<file path="src/rtl/ahfp_pkg.sv">
// Shared constants and types for the AHFP float-to-fixed datapath.
package ahfp_pkg;

    localparam int unsigned AHFP_W        = 32;
    localparam int unsigned AHFP_FIX_FRAC = 29;
    localparam int unsigned AHFP_MAX_REQ  = 8;

    typedef logic [AHFP_W-1:0] ahfp_word_t;

endpackage

</file>
<file path="src/rtl/ahfp_float_2_fixed.sv">
// Combinational IEEE-754 single to signed Q3.29 converter.
// Truncates toward zero, flushes denormals to zero, saturates |x| >= 4 (and Inf/NaN) by sign.
module ahfp_float_2_fixed
    import ahfp_pkg::*;
(
    input  ahfp_word_t operand,
    output ahfp_word_t result
);

    // Biased exponent at which the 24-bit significand needs no shift to land in Q3.29.
    localparam logic [7:0] ZERO_SHIFT_EXP = 8'(127 + 23 - AHFP_FIX_FRAC);

    logic        sign;
    logic [7:0]  expo;
    logic [23:0] mant;
    logic [7:0]  rsh;
    logic [30:0] mag;

    always_comb begin
        sign   = operand[31];
        expo   = operand[30:23];
        mant   = {1'b1, operand[22:0]};
        rsh    = '0;
        mag    = '0;
        result = '0;
        if (expo == 8'd0) begin
            result = '0;
        end else if (expo >= ZERO_SHIFT_EXP + 8'd8) begin
            result = sign ? 32'h8000_0000 : 32'h7fff_ffff;
        end else begin
            if (expo >= ZERO_SHIFT_EXP) begin
                mag = {7'd0, mant} << (expo - ZERO_SHIFT_EXP);
            end else begin
                rsh = ZERO_SHIFT_EXP - expo;
                mag = (rsh >= 8'd24) ? '0 : ({7'd0, mant} >> rsh);
            end
            result = sign ? -{1'b0, mag} : {1'b0, mag};
        end
    end

endmodule

</file>
<file path="src/rtl/ahfp_rr_arbiter.sv">
// Combinational round-robin arbiter; search starts at ptr, grant is gated by advance.
module ahfp_rr_arbiter #(
    parameter int unsigned  NUM_REQ = 4,
    localparam int unsigned ID_W    = $clog2(NUM_REQ)
) (
    input  logic [NUM_REQ-1:0] req,
    input  logic [ID_W-1:0]    ptr,
    input  logic               advance,
    output logic [NUM_REQ-1:0] grant,
    output logic [ID_W-1:0]    grant_idx
);

    logic        found;
    int unsigned cand;

    always_comb begin
        grant     = '0;
        grant_idx = ptr;
        found     = 1'b0;
        cand      = 0;
        for (int unsigned i = 0; i < NUM_REQ; i++) begin
            cand = 32'(ptr) + i;
            if (cand >= NUM_REQ) begin
                cand = cand - NUM_REQ;
            end
            if (!found && req[ID_W'(cand)]) begin
                found     = 1'b1;
                grant_idx = ID_W'(cand);
            end
        end
        grant[grant_idx] = found & advance;
    end

endmodule

</file>
<file path="src/rtl/ahfp_f2x_scheduler.sv">
// Shares one float-to-fixed converter among NUM_REQ requesters through a
// round-robin arbiter and a two-stage valid/ready pipeline.
module ahfp_f2x_scheduler
    import ahfp_pkg::*;
#(
    parameter int unsigned  NUM_REQ = 4,
    localparam int unsigned ID_W    = $clog2(NUM_REQ)
) (
    input  logic                      clk,
    input  logic                      reset_n,
    input  logic [NUM_REQ-1:0]        req_valid,
    input  logic [AHFP_W*NUM_REQ-1:0] req_data,
    output logic [NUM_REQ-1:0]        req_ready,
    output logic                      resp_valid,
    input  logic                      resp_ready,
    output ahfp_word_t                resp_data,
    output logic [ID_W-1:0]           resp_id,
    output logic                      busy
);

    logic            s1_valid, s2_valid;
    ahfp_word_t      s1_data, s2_data, conv_data;
    logic [ID_W-1:0] s1_id, s2_id, rr_ptr, grant_idx;
    logic            s1_en, s2_en, accept;

    assign s2_en = !s2_valid | resp_ready;
    assign s1_en = !s1_valid | s2_en;

    // Gating with reset_n keeps req_ready low for the whole reset cycle.
    ahfp_rr_arbiter #(
        .NUM_REQ(NUM_REQ)
    ) u_arb (
        .req      (req_valid),
        .ptr      (rr_ptr),
        .advance  (s1_en & reset_n),
        .grant    (req_ready),
        .grant_idx(grant_idx)
    );

    assign accept = |req_ready;

    ahfp_float_2_fixed u_conv (
        .operand(s1_data),
        .result (conv_data)
    );

    always_ff @(posedge clk) begin
        if (!reset_n) begin
            s1_valid <= 1'b0;
            s1_data  <= '0;
            s1_id    <= '0;
            s2_valid <= 1'b0;
            s2_data  <= '0;
            s2_id    <= '0;
            rr_ptr   <= '0;
        end else begin
            if (s1_en) begin
                s1_valid <= accept;
                if (accept) begin
                    s1_data <= req_data[{grant_idx, 5'd0} +: AHFP_W];
                    s1_id   <= grant_idx;
                end
            end
            if (s2_en) begin
                s2_valid <= s1_valid;
                s2_data  <= conv_data;
                s2_id    <= s1_id;
            end
            if (accept) begin
                rr_ptr <= (grant_idx == ID_W'(NUM_REQ - 1)) ? '0 : grant_idx + 1'b1;
            end
        end
    end

    assign resp_valid = s2_valid;
    assign resp_data  = s2_data;
    assign resp_id    = s2_id;
    assign busy       = s1_valid | s2_valid;

endmodule

</file>
<file path="config.mk">
export PLATFORM = asap7
export DESIGN_NAME = ahfp_f2x_scheduler
export DESIGN_NICKNAME = d
export VERILOG_FILES = /design/src/rtl/ahfp_pkg.sv /design/src/rtl/ahfp_float_2_fixed.sv /design/src/rtl/ahfp_rr_arbiter.sv /design/src/rtl/ahfp_f2x_scheduler.sv
export SDC_FILE = /design/constraint.sdc
export NUM_CORES = 1
export LEC_CHECK = 0
export BUFFER_PORTS_ARGS = -buffer_cell BUFx2_ASAP7_75t_R
export CORE_MARGIN = 1.2
export CORE_UTILIZATION = 52
export CORNER = BC
export CTS_CLUSTER_SIZE = 8
export DETAILED_ROUTE_END_ITERATION = 10
export HOLD_SLACK_MARGIN = 5.0
export PLACE_DENSITY = 0.75
export SKIP_CTS_REPAIR_TIMING = 1
export SYNTH_ARGS = -nofsm -noshare
export SYNTH_HDL_FRONTEND = slang
export SYNTH_HIERARCHICAL = 1
export SYNTH_MINIMUM_KEEP_SIZE = 0
export SYNTH_SLANG_ARGS = --single-unit
</file>
<file path="constraint.sdc">
# times in ps, capacitances in fF
create_clock -name clk -period 490 [get_ports clk]
set_clock_uncertainty 20 [all_clocks]
set_input_delay 49 -clock clk [delete_from_list [all_inputs] [get_ports clk]]
set_output_delay 49 -clock clk [all_outputs]
set_load 2 [all_outputs]
</file>
## Word-level counts from Yosys, hierarchy flattened

Cells that the tools add are included.

- Equality and inequality tests: 1
- $lt $le $gt $ge: 13
- Muxes and demuxes: 31
- Add/subtract/negate cells: 11
- Shifts and indexed selects: 3
- Bitwise logic cells: 6
- Reductions and logical operators: 12

Operators by type and width:

| operator | number |
|---|---|
| $mux 32 | 4 |
| $shiftx 128x8->32 | 1 |
| $mux 31 | 4 |
| $neg 31->32 | 1 |
| $shl 24x8->31 | 1 |
| $shr 24x8->31 | 1 |
| $mux 2 | 9 |
| $lt 2x3->1 const B | 5 |
| $ge 3x3->1 const B | 3 |
| $mux 1 | 9 |
| $bmux 1 s2 | 4 |
| $ge 8x5->1 const B | 1 |
| $ge 8x7->1 const B | 1 |
| $ge 8x8->1 const B | 1 |
| $logic_not 8->1 | 1 |
| $sub 2x1->2 const B | 4 |
| $sub 7x8->8 const A | 1 |
| $sub 8x7->8 const B | 1 |
| $add 2x2->3 const B | 2 |
| $logic_not 1->1 | 5 |
| $and 4x4->4 | 1 |
| $logic_and 1x1->1 | 4 |
| $reduce_or 4->1 | 1 |
| $add 2x1->3 const B | 1 |
| 8 further kinds | 11 |

- Bits of input ports: 135
- Register bits after elaboration: 72
- Output and inout port bits: 40

## Longest topological paths before layout

Gate-level depths: netlist of run 1.

- Word-level depth: 21
- Gate-level depth with buffers: 16
- Gate-level depth less buffers: 12

## Modules after synthesis

Netlist of run 1, hierarchy kept.

Modules (own cells, without submodules):

| module | cells each | area each (µm²) | seq. area each (µm²) | times used |
|---|---|---|---|---|
| ahfp_float_2_fixed | 738 | 79.374 | 0.000 | 1 |
| ahfp_f2x_scheduler | 467 | 63.685 | 20.995 | 1 |
| ahfp_rr_arbiter | 24 | 2.347 | 0.000 | 1 |

## Least setup slack after synthesis of run 1

OpenSTA, ideal clock, no wires.

- Path type: reg-to-reg
- Start: register s1_data[24]
- End: register s2_data[29], in the netlist resp_data[29]
- Path slack: 89.0 ps
- Path buffers: 2
- Data required time: 454.8 ps
- Stages on the path, launching flop included: 15
- Arrival time: 365.8 ps
- Period minus slack after synthesis: 401.0 ps
- Cells stage by stage: DFFHQNx1 INVx1 BUFx6f BUFx12f OAI21x1 XNOR2x2 AND5x2 NAND2x1 NOR2x1 OR5x1 OR5x1 OR4x1 OA21x2 XOR2x2 OA211x2

- Word-level cells in the longest chain between the ends: 10
- Elaborated cells between the ends (all ways): 16
- Classes of those cells: add/sub (3); order compare (3); shift (2); mux (7); reduce/logical (1)

Ends and longest elaborated chain:

| item | line | RTL |
|---|---|---|
| from (decl) | ahfp_f2x_scheduler.sv:22 | `ahfp_word_t s1_data, s2_data, conv_data;` |
| from (signal assigned) | ahfp_f2x_scheduler.sv:60 | `s1_data <= req_data[{grant_idx, 5'd0} +: AHFP_W];` |
| $sub 7x8->8 | ahfp_float_2_fixed.sv:34 | `rsh = ZERO_SHIFT_EXP - expo;` |
| $shr 24x8->31 / $ge 8x5->1 (equally long branches) | ahfp_float_2_fixed.sv:35 | `mag = (rsh >= 8'd24) ? '0 : ({7'd0, mant} >> rsh);` |
| $mux 31 | ahfp_float_2_fixed.sv:35 |  |
| $mux 31 | ahfp_float_2_fixed.sv:31 | `if (expo >= ZERO_SHIFT_EXP) begin` |
| $mux 31 | ahfp_float_2_fixed.sv:28 | `end else if (expo >= ZERO_SHIFT_EXP + 8'd8) begin` |
| $mux 31 | ahfp_float_2_fixed.sv:26 | `if (expo == 8'd0) begin` |
| $neg 31->32 | ahfp_float_2_fixed.sv:37 | `result = sign ? -{1'b0, mag} : {1'b0, mag};` |
| $mux 32 | ahfp_float_2_fixed.sv:37 |  |
| $mux 32 | ahfp_float_2_fixed.sv:28 |  |
| $mux 32 (*) | ahfp_float_2_fixed.sv:26 |  |
| net conv_data[29] | ahfp_f2x_scheduler.sv:22 |  |
| to (signal assigned) | ahfp_f2x_scheduler.sv:66 | `s2_data <= conv_data;` |
| to (decl) | ahfp_f2x_scheduler.sv:22 |  |

Mark *: on every way through the listed nets, which the timed path passes. The rest lies on a longest branch. The select of a mux whose other input is x is not followed.
A chain may end at the register's enable or synchronous reset.

## Worst setup path in the final report of run 1

- Start: register s1_data[27]
- End: register s2_data[21], in the netlist resp_data[21]

The elaborated chain is that of the path after synthesis.

==> results of run 1 <==
-- cell type report --
| class | instances | area [µm²] | area share [%] |
|---|---|---|---|
| Clock buffer | 12 | 2.027 | 1.279 |
| Inverter | 115 | 5.074 | 3.202 |
| Timing Repair Buffer | 202 | 15.78 | 9.957 |
| Sequential cell | 72 | 21.00 | 13.25 |
| Tap cell | 122 | 3.558 | 2.245 |
| Multi-Input combinational cell | 940 | 110.5 | 69.74 |
| Clock inverter | 3 | 0.5103 | 0.3221 |
-- cell families (layout without fill, tap and decap cells) --
family,count (synthesis),count (layout),synth area share (%)
buffers and inverters,217,332,9.606
AO/OA/AOI/OAI,436,436,42.14
XOR/XNOR,30,30,3.389
AND/OR/NAND/NOR,474,474,30.42
flip-flops,72,72,14.44
-- cell usage after synthesis, types with 2 or more instances --
cell type	instances	area, µm²
AND4x1	11	1.123
AO32x1	47	5.482
AO22x1	4	0.5249
INVx1	113	4.943
OR3x1	64	5.599
AO21x1	60	5.249
AO211x2	85	19.83
OR2x2	28	2.449
XNOR2x2	12	1.925
OAI21x1	24	2.799
OR4x2	2	0.2333
AOI211x1	16	2.799
XNOR2x1	8	1.400
AND2x2	134	11.72
INVx2	2	0.1166
NOR2x1	35	3.062
OA22x2	6	0.8748
NAND2x1	102	8.923
AND3x2	3	0.3062
NAND2x2	2	0.2916
OA33x2	2	0.2916
AO221x1	7	1.021
OA211x2	100	11.66
OR5x1	8	0.9331
OA21x2	45	4.593
OA31x2	5	1.094
OAI22x1	5	0.7290
NAND3x1	3	0.4811
AOI22x1	8	1.166
XOR2x2	10	1.604
BUFx4f	6	0.6998
AND5x1	2	0.2333
DFFHQNx1	72	21.00
AOI221x1	3	0.6124
OR4x1	39	3.980
NOR3x1	13	2.085
BUFx6f	10	1.458
BUFx3	20	1.750
AND3x1	24	2.100
AOI21x1	14	1.633
BUFx2	65	4.739
-- sequential cells by signal (all words and copies together) (netlist names) --
name,count
s1_data,32
resp_id,2
resp_data,32
resp_valid,1
s1_valid,1
s1_id,2
rr_ptr,2
-- per-layer routing --
| metal | track usage (%) | wire [µm] |
|---|---|---|
| M2 | 26.75 | 1317 |
| M7 | 0.1547 | 9 |
| M4 | 4.249 | 499 |
| M5 | 4.277 | 179 |
| M3 | 22.14 | 1673 |
| M6 | 0.03371 | 1 |
-- critical path, delay by kind of cell (launching register included) --
family	cells	cell delay, ps
and+or+nand+nor	7	232
AOI/OAI and AO/OA	4	89
DFF	1	38
buffers and inverters	2	57
-- final timing paths --
| path | startpoint | end | slack [ps] |
|---|---|---|---|
| max | s1_data[27] | resp_data[21] | 38 |
| min | req_data[29] | s1_data[29] | 8 |
| max reg2reg | s1_data[27] | resp_data[21] | 38 |
| min reg2reg | s1_id[0] | resp_id[0] | 31 |
-- through the flow --
step	instance area, µm²	total power [mW]	util (%)
3_3_place_gp	155.9	2.914	56.91
4_1_cts	158.4	3.130	57.84
5_1_grt	158.4	3.250	57.84
3_5_place_dp	155.9	2.924	56.91
6_report	158.4	3.161	57.84
2_1_floorplan	145.4	2.674	-
-- where the power goes --
part           total, mW  internal (mW)  switching (mW)
combinational       2.53           1.12            1.41
clock              0.213          0.117          0.0964
sequential         0.419          0.380          0.0389
==> impl_metrics.yaml, run 1 <==
sta:
  worst_pin_slew_ps: 252.9
  setup_violations: 0
  fin_crit_sh_pct: 92.32
  whs_ps: 7.827
  rsz0062_at_grt: "false"
  min_period_ps: 452.4
  setup_ws_ps: 37.63
  slew_viol_final: 0
  finalHoldViolCount: 0
  clock.fmax_mhz: 2211
  fin_tns_setup_ps: 0
  max_slew_margin_pct: 20.97
grt:
  grt_max_degree: 74
  overflow: 0
  grt_pass1_vias: 10812
  grt_pass1_wl_um: 5574
  grt_usage_pct: 11.74
clock_tree:
  numCtsBuffers: 9
  clk_latency_ps: 50
  clockBufferDepth: 2
  htree_levels: 3
  cts_tree: "built"
  clock-root-buffer: "BUFx4"
  path_clk_slew_ps: 21
  cts_sinks: 72
drt:
  vias: 12300
  drt_iter0_markers: 507
  firstDrtPassIters: 4
  wire_per_inst_um: 2.510
  viasPerCell: 8.390
  drc_errors: 0
  ant_nets: 0
  wirelength_um: 3680
run:
  drv_cap: 0
setup_path:
  cp.required_ps: 510
  cp-start-kind: "register"
  path_common_cell: "OR4x1"
  cp_slowest_cell: "OR4x1"
  worst-endpoint-arrival_ps: 472
  crit_chain: "INVx1 -> NAND3x1 -> OR3x4 -> AO21x1 -> BUFx3 -> NOR2x1 -> AO32x1 -> OR4x1 -> OR4x1 -> OR4x2 -> OR4x1 -> AOI211x1 -> OA211x2"
  ff2ff_path_depth: 13
  worst_setup_path_end_kind: "register"
  cp_max_fo: 12
  critPathKind: "register to register"
  cp_slowest_stage_delay_ps: 48
placed_design:
  dp.cells: 1451
  place.gp.congestion: 0.6835
  dp_hpwl_um: 2990
  io_buffers: 174
  post-place-ws_ps: 46.01
logic_synthesis:
  ys_seq_elements: 72
  yosysWarnings: 34
  syn_inst: 1229
  synthArstFlopShare_pct: 0
  synth.yosys.seq_area_share_pct: 14.44
  synthFlopType: "DFFHQNx1"
  mappedNetlistArea_um2: 145.4
  synth.distinct_cells: 51
  syn_area_per_cell_um2: 0.1183
  synth_nets: 1364
status:
  status: "completed"
floorplan:
  die_x_um: 19.12
  ios: 175
  num_rows: 61
  core_um2: 273.9
  fp.dieArea_um2: 365.7
  initial_core_util_pct: 53.08
  fp.dieH_um: 19.12
hold_path:
  hold_depth: 3
  hold_path.class: "input port to register"
power_and_ir_drop:
  ir_drop_mv: 7.493
  p_per_area_nw_per_um2: 19950
  power_leakage_nw: 107.1
layout:
  syn_to_final_growth_pct: 8.965
  layout_common_cells: "BUFx2 (174), AND2x2 (134), INVx1 (112)"
  n_antenna_cell: 0
  final_nets: 1475
  final_cells: 1466
  final_common_cell: "BUFx2"
  fillers: 1532
  drive_gt1_share_pct: 49.40
No activity file was read; power rests on OpenSTA's default activity.
==> run 2: changes to the inputs <==
CAP_MARGIN = 30   (was default)
CTS_BUF_LIST = BUFx4_ASAP7_75t_R   (was default)
==> impl_metrics.yaml, run 2 (same netlist as run 1, synthesis figures left out) <==
floorplan:
  num_rows: 61
  core_um2: 273.9
  fp.dieArea_um2: 365.7
  ios: 175
  initial_core_util_pct: 53.08
  fp.dieH_um: 19.12
  die_x_um: 19.12
power_and_ir_drop:
  p_sw_mw: 1.537
  total_power_mw: 3.094
  ir_drop_mv: 6.863
  seq_power_share_pct: 13.6
  power_leakage_nw: 106.7
  switching_share_pct: 49.68
  p_int_mw: 1.557
  p_per_area_nw_per_um2: 19570
  pwr-share-clk_pct: 4.8
  pwr-share-comb_pct: 81.6
setup_path:
  r2r_setup_slack_ps: 39
  worst_setup_path_end_kind: "register"
  cp-start-kind: "register"
  critPathKind: "register to register"
  cp_max_fo: 12
  worst-endpoint-arrival_ps: 474
  cp.required_ps: 513
drt:
  drc_errors: 0
  ant_nets: 0
  wire_per_inst_um: 2.489
  wirelength_um: 3659
  drt_iter0_markers: 378
  vias: 12270
  firstDrtPassIters: 4
  viasPerCell: 8.347
grt:
  grt_max_degree: 74
  overflow: 0
  grt_usage_pct: 11.66
  grt_pass1_wl_um: 5529
  grt_pass1_vias: 10760
layout:
  syn_to_final_growth_pct: 8.754
  ff_latch_area_um2: 21.00
  fillers: 1483
  final_common_cell: "BUFx2"
  final_nets: 1478
  n_antenna_cell: 0
  layout_common_cells: "BUFx2 (176), AND2x2 (134), INVx1 (112)"
  multi_input_area_um2: 110.5
  fin_util_pct: 57.73
  final_cells: 1470
  design_area_um2: 158.1
  drive_gt1_share_pct: 49.55
placed_design:
  io_buffers: 174
  placed_cell_area_um2: 156.2
  post-place-ws_ps: 44.93
  dp.cells: 1452
  dp_hpwl_um: 2996
  place.gp.congestion: 0.6835
sta:
  finalHoldViolCount: 0
  whs_ps: 7.931
  min_period_ps: 451.1
  rsz0062_at_grt: "false"
  clock.fmax_mhz: 2217
  fin_crit_sh_pct: 92.06
  fin_tns_setup_ps: 0
  setup_ws_ps: 38.92
  slew_viol_final: 0
  max_slew_margin_pct: 63.07
  setup_violations: 0
  worst_pin_slew_ps: 118.2
clock_tree:
  clockBufferDepth: 2
  clk_latency_ps: 51
  htree_levels: 3
  clock-root-buffer: "BUFx4"
  numCtsBuffers: 9
  cts_tree: "built"
  path_clk_slew_ps: 20
  cts_sinks: 72
status:
  status: "completed"
hold_path:
  hold_path.class: "input port to register"
run:
  drv_cap: 0
-- run 2: cell type report --
| type | count | share of cell area (%) |
|---|---|---|
| clock inverters | 6 | 0.4702 |
| clock buffers | 10 | 0.6454 |
| repair buffers | 205 | 10.27 |
| flip-flops and latches | 72 | 13.28 |
| well taps | 122 | 2.250 |
| multi-input cells | 940 | 69.88 |
| inverters | 115 | 3.209 |
-- run 2: path summary, 6_finish.rpt --
| kind | depth (start not counted) | start | endpoint |
|---|---|---|---|
| worst max register to register | 13 | s1_data[27] | resp_data[21] |
| worst min-delay path | 3 | req_data[25] | s1_data[25] |
| worst max-delay path | 13 | s1_data[27] | resp_data[21] |
| worst min register to register | 2 | s1_id[0] | resp_id[0] |
-- run 2: metal layers --
layer	track usage, %	vias to the layer above	routed length [µm]	share of wire [%]
M1	-	4729	-	-
M2	26.55	6369	1332	36
M3	22.30	1025	1671	46
M4	4.366	137	492	13
M5	3.655	6	150	4.1
M6	0.1685	4	5	0.14
M7	0.1238	-	7	0.19
-- run 2: power by group through the flow --
| stage | logic [mW] | clock network (mW) | registers, mW |
|---|---|---|---|
| after floorplan | 2.25 | 0 | 0.426 |
| after global placement | 2.48 | 0 | 0.429 |
| after detailed placement | 2.49 | 0 | 0.431 |
| after CTS | 2.49 | 0.149 | 0.420 |
| after global routing | 2.60 | 0.156 | 0.424 |
| final | 2.53 | 0.148 | 0.420 |
-- run 2: worst max-delay path, stage by stage, from the launching register on --
cell and delay, ps:
DFFHQNx1 38, INVx1 30, NAND3x1 37, OR3x4 28, AO21x1 32, BUFx3 27
NOR2x1 11, AO32x1 26, OR4x1 33, OR4x1 48, OR4x2 46, OR4x1 29
AOI211x1 11, OA211x2 21
==> run 3: changes to the inputs <==
ABC_AREA = 1   (was default)
==> impl_metrics.yaml, run 3 <==
placed_design:
  dp.cells: 1783
  place.gp.congestion: 0.6402
  dp_hpwl_um: 3055
  io_buffers: 174
setup_path:
  cp.required_ps: 514
  cp_max_fo: 30
  cp-start-kind: "register"
  worst-endpoint-arrival_ps: 486
  worst_setup_path_end_kind: "register"
  critPathKind: "register to register"
clock_tree:
  cts_sinks: 72
  numCtsBuffers: 9
  htree_levels: 3
  clk_latency_ps: 50
  clock-root-buffer: "BUFx4"
  clockBufferDepth: 2
  path_clk_slew_ps: 22
  cts_tree: "built"
logic_synthesis:
  mappedNetlistArea_um2: 164.3
  synthTopCellsByCount: "NAND2x1 (261), AOI21x1 (234), INVx1 (190), OAI21x1 (178), NOR2x1 (159)"
  ys_seq_elements: 72
  yosysWarnings: 34
  synth.distinct_cells: 36
  synth_nets: 1669
  yosysMostFrequentCell: "NAND2x1"
  synth_top_area_cell: "AOI21x1"
  synthTopCellsByArea: "AOI21x1 (17%), NAND2x1 (14%), DFFHQNx1 (13%)"
  synthFlopType: "DFFHQNx1"
  synth.yosys.seq_area_share_pct: 12.78
  synthArstFlopShare_pct: 0
  syn_inst: 1534
  synth_top_area_share_pct: 16.61
  syn_area_per_cell_um2: 0.1071
floorplan:
  num_rows: 65
  fp.dieArea_um2: 407.0
  initial_core_util_pct: 52.85
  die_x_um: 20.17
  ios: 175
  core_um2: 310.8
  fp.dieH_um: 20.17
sta:
  max_slew_margin_pct: 25.61
  setup_violations: 0
  rsz0062_at_grt: "false"
  fin_tns_setup_ps: 0
  clock.fmax_mhz: 2166
  min_period_ps: 461.7
  slew_viol_final: 0
  worst_pin_slew_ps: 238.1
  finalHoldViolCount: 0
  fin_crit_sh_pct: 94.23
drt:
  wire_per_inst_um: 2.003
  wl_m3_um: 1766
  drc_errors: 0
  wl_m4_um: 397
  ant_nets: 0
  wl_m2_um: 1333
  viasPerCell: 7.084
  vias: 12765
  firstDrtPassIters: 4
  wirelength_um: 3610
  drt_iter0_markers: 277
status:
  status: "completed"
layout:
  multi_input_area_um2: 125.5
  layout_common_cells: "NAND2x1 (260), AOI21x1 (234), INVx1 (190)"
  final_nets: 1802
  n_antenna_cell: 0
  syn_to_final_growth_pct: 8.849
  final_common_cell: "NAND2x1"
  drive_gt1_share_pct: 25.00
  final_cells: 1802
  fillers: 1751
  ff_latch_area_um2: 21.00
grt:
  grt_pass1_wl_um: 5825
  grt_pass1_vias: 11927
  overflow: 0
  grt_max_degree: 83
  grt_usage_pct: 10.82
run:
  drv_cap: 0
hold_path:
  hold_path.class: "input port to register"
## run 3: changes by cell type after synthesis, sizes merged, moves of 38 or more
cell	change
OA211	-65
NOR2	+133
AND2	-79
AO211	-85
INV	+91
OR4	-38
OAI21	+154
NAND2	+173
NAND3	+51
AOI21	+220
OR3	-60
AO32	-47
## run 3: logic make-up (layout without fill, tap and decap cells)
group | count (synthesis) | after routing | synth area share, %
flip-flops | 72 | 72 | 12.78
XOR/XNOR | 32 | 32 | 3.142
AND/OR/NAND/NOR | 607 | 607 | 36.84
AO/OA/AOI/OAI | 523 | 523 | 36.39
buffers and inverters | 300 | 438 | 10.85
## run 3: layout make-up
cell class,instances,area share [%]
multi-input cells,1162,70.20
flip-flops and latches,72,11.74
repair buffers,216,9.548
inverters,206,5.227
well taps,130,2.120
clock inverters,7,0.6523
clock buffers,9,0.5137
## run 3: worst max-delay path: stages, from the launching register on
cell      delay, ps
DFFHQNx1         37
INVx1            17
BUFx3            45
NOR2x1           23
XOR2x2           47
INVx1            10
BUFx3            37
NAND2x1          29
NAND3x1          18
OAI21x1          19
NOR2x1           13
NAND2x1          15
NOR2x1           16
INVx2            13
NOR2x2           13
AOI21x1          14
NOR2x1           11
XOR2x2           25
OA211x2          18
## run 3: metrics by stage
stage / area (µm²) / hold slack, ps / utilization (%) / setup WS, ps
floorplan: 164.3 / 15.13 / - / 89.63
global placement: 176.2 / 16.26 / 56.68 / 35.89
detailed placement: 176.5 / 16.20 / 56.78 / 30.85
CTS: 178.6 / 3.197 / 57.45 / 35.45
global route: 178.8 / 5.233 / 57.52 / 10.60
finish: 178.8 / 5.904 / 57.52 / 28.25
## run 3: per-layer routing
| layer | GRT usage (%) | part of all wire (%) | vias to the layer above |
|---|---|---|---|
| M7 | 0 | 0 | - |
| M5 | 2.454 | 3.1 | 0 |
| M4 | 3.449 | 11 | 107 |
| M2 | 24.91 | 37 | 6727 |
| M3 | 21.68 | 49 | 688 |
| M1 | - | - | 5243 |
| M6 | 0 | 0 | 0 |
## run 3: worst paths after layout
check                                endpoint  slack (ps)  depth (start not counted)         from
worst max-delay path            resp_data[25]          28                         18  s1_data[24]
worst min-delay path               s1_data[8]           6                          5  req_data[8]
worst max register to register  resp_data[25]          28                         18  s1_data[24]
worst min register to register      rr_ptr[0]          17                          1    rr_ptr[0]
Power of run 3 is left out: the tool's default activity adds up to more than one toggle a clock period on the data nets, which glitch-free logic cannot reach.
